$ cat src/rtl/seq_mult.sv
// Iterative shift-add multiplier for MULT/MULTU, retiring BITS_PER_CYCLE multiplier bits per clock.
// Signed operands are reduced to magnitudes on accept; the sign is reapplied when z is written.
module seq_mult #(
  parameter int unsigned WIDTH          = 32,
  parameter int unsigned BITS_PER_CYCLE = 1
) (
  input  logic                 clk,
  input  logic                 reset,
  input  logic                 start,
  input  logic                 is_signed,
  input  logic [WIDTH-1:0]     a,
  input  logic [WIDTH-1:0]     b,
  output logic                 busy,
  output logic                 done,
  output logic [2*WIDTH-1:0]   z
);

  localparam int unsigned N    = WIDTH / BITS_PER_CYCLE;
  localparam int unsigned CntW = $clog2(N + 1);
  localparam int unsigned AccW = 2 * WIDTH + BITS_PER_CYCLE;

  typedef enum logic [1:0] {
    StIdle,
    StBusy,
    StDone
  } state_e;

  state_e              state_q, state_d;
  logic [AccW-1:0]     acc_q, acc_d;
  logic [WIDTH-1:0]    mcand_q, mcand_d;
  logic [WIDTH-1:0]    mplier_q, mplier_d;
  logic [CntW-1:0]     cnt_q, cnt_d;
  logic                neg_q, neg_d;
  logic [2*WIDTH-1:0]  z_q, z_d;

  logic                load;
  logic [WIDTH-1:0]    a_mag, b_mag;
  logic [AccW-1:0]     partial;
  logic [AccW-1:0]     acc_sum;
  logic [AccW-1:0]     acc_shift;
  logic [2*WIDTH-1:0]  prod;

  // The most-negative value negates to itself, which is exactly 2^(WIDTH-1) read as unsigned.
  assign a_mag = (is_signed && a[WIDTH-1]) ? -a : a;
  assign b_mag = (is_signed && b[WIDTH-1]) ? -b : b;

  // Partial products enter at bit WIDTH; after N right shifts digit i lands at i*BITS_PER_CYCLE.
  always_comb begin
    partial = '0;
    for (int i = 0; i < int'(BITS_PER_CYCLE); i++) begin
      if (mplier_q[i]) begin
        partial = partial + ({{(AccW - WIDTH){1'b0}}, mcand_q} << (WIDTH + i));
      end
    end
  end

  assign acc_sum   = acc_q + partial;
  assign acc_shift = acc_sum >> BITS_PER_CYCLE;
  assign prod      = acc_shift[2*WIDTH-1:0];

  always_comb begin
    state_d  = state_q;
    acc_d    = acc_q;
    mcand_d  = mcand_q;
    mplier_d = mplier_q;
    cnt_d    = cnt_q;
    neg_d    = neg_q;
    z_d      = z_q;
    load     = 1'b0;

    unique case (state_q)
      StIdle: begin
        if (start) begin
          load = 1'b1;
        end
      end
      StBusy: begin
        acc_d    = acc_shift;
        mplier_d = mplier_q >> BITS_PER_CYCLE;
        cnt_d    = cnt_q - CntW'(1);
        if (cnt_q == CntW'(1)) begin
          z_d     = neg_q ? -prod : prod;
          state_d = StDone;
        end
      end
      StDone: begin
        if (start) begin
          load = 1'b1;
        end else begin
          state_d = StIdle;
        end
      end
      default: begin
        state_d = StIdle;
      end
    endcase

    if (load) begin
      acc_d    = '0;
      mcand_d  = a_mag;
      mplier_d = b_mag;
      cnt_d    = CntW'(N);
      neg_d    = is_signed & (a[WIDTH-1] ^ b[WIDTH-1]);
      state_d  = StBusy;
    end
  end

  always_ff @(posedge clk) begin
    if (reset) begin
      state_q  <= StIdle;
      acc_q    <= '0;
      mcand_q  <= '0;
      mplier_q <= '0;
      cnt_q    <= '0;
      neg_q    <= 1'b0;
      z_q      <= '0;
    end else begin
      state_q  <= state_d;
      acc_q    <= acc_d;
      mcand_q  <= mcand_d;
      mplier_q <= mplier_d;
      cnt_q    <= cnt_d;
      neg_q    <= neg_d;
      z_q      <= z_d;
    end
  end

  assign busy = (state_q == StBusy);
  assign done = (state_q == StDone);
  assign z    = z_q;

endmodule
$ cat config.mk
export PLATFORM = ihp-sg13g2
export DESIGN_NAME = seq_mult
export DESIGN_NICKNAME = d
export VERILOG_FILES = /design/src/rtl/seq_mult.sv
export SDC_FILE = /design/constraint.sdc
export NUM_CORES = 1
export LEC_CHECK = 0
export BUFFER_PORTS_ARGS = -buffer_cell sg13g2_buf_4
export CAP_MARGIN = 20
export CORE_UTILIZATION = 66
export DETAILED_ROUTE_END_ITERATION = 8
export GPL_TIMING_DRIVEN = 0
export PLACE_DENSITY_LB_ADDON = 0.2
export SYNTH_ARGS = -nofsm -noshare
export SYNTH_HDL_FRONTEND = slang
export SYNTH_SLANG_ARGS = --single-unit
$ cat constraint.sdc
create_clock -name clk -period 4.6 [get_ports clk]
set_input_delay 0.92 -clock clk [delete_from_list [all_inputs] [get_ports clk]]
set_output_delay 0.92 -clock clk [all_outputs]
set_load 0.01 [all_outputs]
==> flow_metrics.py <==
metrics = {
    "outcome": {
        "outcome": "finished, violations left",
        "violations": "fanout limit",
    },
    "critical_path": {
        "worst_r2r_path_depth": 28,
        "critPathArrivalTime_ns": 4.63,
        "cpPeakStageDelay_ns": 0.20,
        "cp-start-kind": "register",
        "crit_type": "register to register",
        "critPathRequiredTime_ns": 4.85,
        "r2r_slack_ns": 0.22,
        "cp_common_cell": "buf_2",
        "cp_slowest_cell": "xor2_1",
        "worstPathMaxFanout": 8,
        "end_kind": "register",
        "r2r-start": "mplier_q[0]",
        "r2r-end": "z[62]",
    },
    "pwr": {
        "p_switching_mw": 1.01,
        "irDropWorstVdd_mv": 2.01,
        "p_comb_share_pct": 13.7,
        "p_seq_share_pct": 52.0,
        "p_clk_share_pct": 34.3,
        "p_int_mw": 3.71,
        "p_leak_nw": 679,
        "power_density_nw_per_um2": 144,
        "p_sw_share_pct": 21.4,
        "finalPower_mw": 4.72,
    },
    "synth": {
        "syn-instance-count": 2098,
        "synth_ff_type": "dfrbpq_1",
        "syn_area_per_cell_um2": 12.9,
        "ys_ff_latch": 200,
        "synth_area_um2": 27100,
        "yosysUniqueCellTypes": 33,
        "ys_seq_area_share_pct": 36.1,
        "ys_warn_count": 1,
    },
    "grt": {
        "grt_max_degree": 17,
        "antenna_found_initial": 0,
        "grt_pass1_vias": 15633,
        "grt_overflow": 0,
        "grt_pass1_wl_um": 109000,
        "gr-usage-all-layers_pct": 16.1,
    },
    "timing": {
        "worst_clock_skew_ns": 0.00942,
        "period_minus_slack_ns": 4.38,
        "slew_headroom_pct": 82.0,
        "setup_viol": 0,
        "worst_slew_pin_slew_ns": 0.452,
        "setup_ws_ns": 0.219,
        "whs_ns": 0.302,
        "drv_fanout": 1,
        "rsz0062_at_grt": "false",
        "tns_ns": 0,
        "min_period_over_period_pct": 95.2,
        "clock.fmax_mhz": 228,
        "finalHoldViolations": 0,
        "slew_violations": 0,
    },
    "cells_and_area": {
        "fillers": 1703,
        "stdcell_count": 2607,
        "final_nets": 2669,
        "drive_above_1_share_pct": 8.02,
        "final_cell_area_um2": 32900,
        "diodes": 0,
        "utilization_pct": 81.2,
        "syn2layout_area_growth_pct": 21.2,
    },
    "placed_design": {
        "dp_hpwl_um": 55500,
        "numPlacedInstances": 2550,
        "portBuffers": 125,
        "post-place-ws_ns": -0.0846,
        "gp_congestion": 0.539,
        "placed_cell_area_um2": 31300,
    },
    "floorplanning": {
        "fp.dieW_um": 238,
        "ios": 134,
        "die_h_um": 238,
        "start_util_pct": 67.0,
        "num_rows": 53,
        "design.core.area_um2": 40500,
        "die_area_um2": 56500,
        "tap_cells": 0,
    },
    "cts": {
        "clk_latency_ns": 0.38,
        "cts_buffer_depth": 3,
        "htree_levels": 5,
        "root_buffer": "buf_8",
        "path_clk_slew_ns": 0.03,
        "cts_tree": "built",
        "cts_setup_buffers": 0,
        "cts.sinks": 200,
        "cts_buffers": 49,
    },
    "job": {
        "drv_cap": 0,
    },
    "hold_path": {
        "hold_path_class": "register to register",
        "min_delay_path_depth": 2,
        "hold_start": "z[39]",
        "holdPathEnd": "z[39]",
    },
    "routing": {
        "drc": 0,
        "vias": 16397,
        "drtAntennaViolNets": 0,
        "drt_iter0_drc": 1498,
        "dr.pass1.iters": 7,
        "viasPerCell": 6.29,
        "wirelength_um": 69900,
        "detail_route.wl_per_cell_um": 26.8,
    },
}
## placed cells by master (no fill, tap or decap)
master,n
or4_1,16
inv_1,63
buf_4,138
and3_1,18
a21oi_1,205
nor3_1,114
nand2b_1,19
a21o_1,20
buf_8,33
and2_1,41
buf_16,16
a22oi_1,26
xnor2_1,125
buf_1,363
or3_1,11
nand2_2,1
xor2_1,51
nand3b_1,14
buf_2,17
nor2b_1,30
and3_2,1
and4_1,10
nand2_1,281
a221oi_1,24
mux2_1,11
nand3_1,49
nor2_1,306
or2_1,23
nor3_2,1
nor4_2,2
o21ai_1,126
nor4_1,27
tiehi,200
dfrbpq_1,200
nand4_1,25
## routing by layer
layer   wire (um)  GRT usage (%)  up-vias
Metal5        242         0.0605        -
Metal4       7320           2.07       18
Metal3      29500           24.1     1040
Metal2      32800           40.3     7442
Metal1          -              -     7897
## how the worst max path moves through the flow
stage	from	to
detailed placement	mplier_q[0]	z[62]
floorplan	b[1]	mplier_q[31]
finish	mplier_q[0]	z[62]
CTS	mplier_q[0]	z[62]
global route	mplier_q[0]	z[62]
global placement	mplier_q[0]	z[62]
## flip-flops by register name, summed over array words and instances (netlist names)
name      count
neg_q         1
mplier_q     32
cnt_q         6
state_q       2
mcand_q      32
acc_q        63
z            64
## kinds of logic after synthesis
| group | Yosys count | share of synthesized area (%) |
|---|---|---|
| AND/OR/NAND/NOR | 989 | 30.7 |
| AO/OA/AOI/OAI | 401 | 14.3 |
| buffers and inverters | 320 | 8.62 |
| flip-flops | 200 | 36.1 |
| XOR/XNOR | 176 | 9.42 |
| multiplexers | 11 | 0.736 |
| other | 1 | 0.0268 |
## layout make-up
cell class | instances | area, um2 | area share [%]
multi-input cells | 1577 | 15000 | 45.6
flip-flops and latches | 200 | 9800 | 29.8
repair buffers | 253 | 2750 | 8.37
plain buffers | 265 | 2040 | 6.20
clock buffers | 49 | 1500 | 4.58
tie cells | 200 | 1450 | 4.42
inverters | 55 | 299 | 0.911
clock inverters | 8 | 43.5 | 0.132
## synthesized netlist by cell type (2+ instances only)
library cell    n  area share (%)
nor3_1        114             3.8
nand2_1       281             7.5
nor4_2          2            0.16
buf_4          13            0.70
a21o_1         20            0.94
xnor2_1       125             6.7
a22oi_1        26             1.0
nand3_1        49             1.6
o21ai_1       126             4.2
inv_1          55             1.1
and3_1         18            0.84
dfrbpq_1      200              36
and2_1         41             1.4
or4_1          16            0.86
xor2_1         51             2.7
a21oi_1       205             6.9
mux2_1         11            0.74
buf_2          12            0.40
nor2b_1        30             1.0
nor4_1         27             1.1
or2_1          23            0.77
nand2b_1       19            0.64
nand3b_1       14            0.66
a221oi_1       24             1.3
or3_1          11            0.52
buf_1         240             6.4
and4_1         10            0.54
nand4_1        25             1.0
nor2_1        306             8.2
## power by group through the flow
stage	logic (mW)	registers (mW)	clock network, mW
floorplan	0.395	2.47	0
global placement	0.556	2.47	0
detailed placement	0.618	2.48	0
CTS	0.626	2.46	1.61
global route	0.705	2.46	1.69
finish	0.645	2.46	1.62
## critical path: cells and delay by family, from the launching register on
| family | cells | cell delay, ns |
|---|---|---|
| xor+xnor | 1 | 0.20 |
| simple gates | 3 | 0.43 |
| compound gates | 4 | 0.42 |
| buf+inv | 20 | 3.05 |
| flops | 1 | 0.18 |
## repair_timing
action / CTS / global route
gates cloned: 0 / 0
hold buffers: 0 / 0
gates resized for setup: 2 / 3
setup endpoints to repair: 3 / 8
Power figures use the tool's default switching activity.
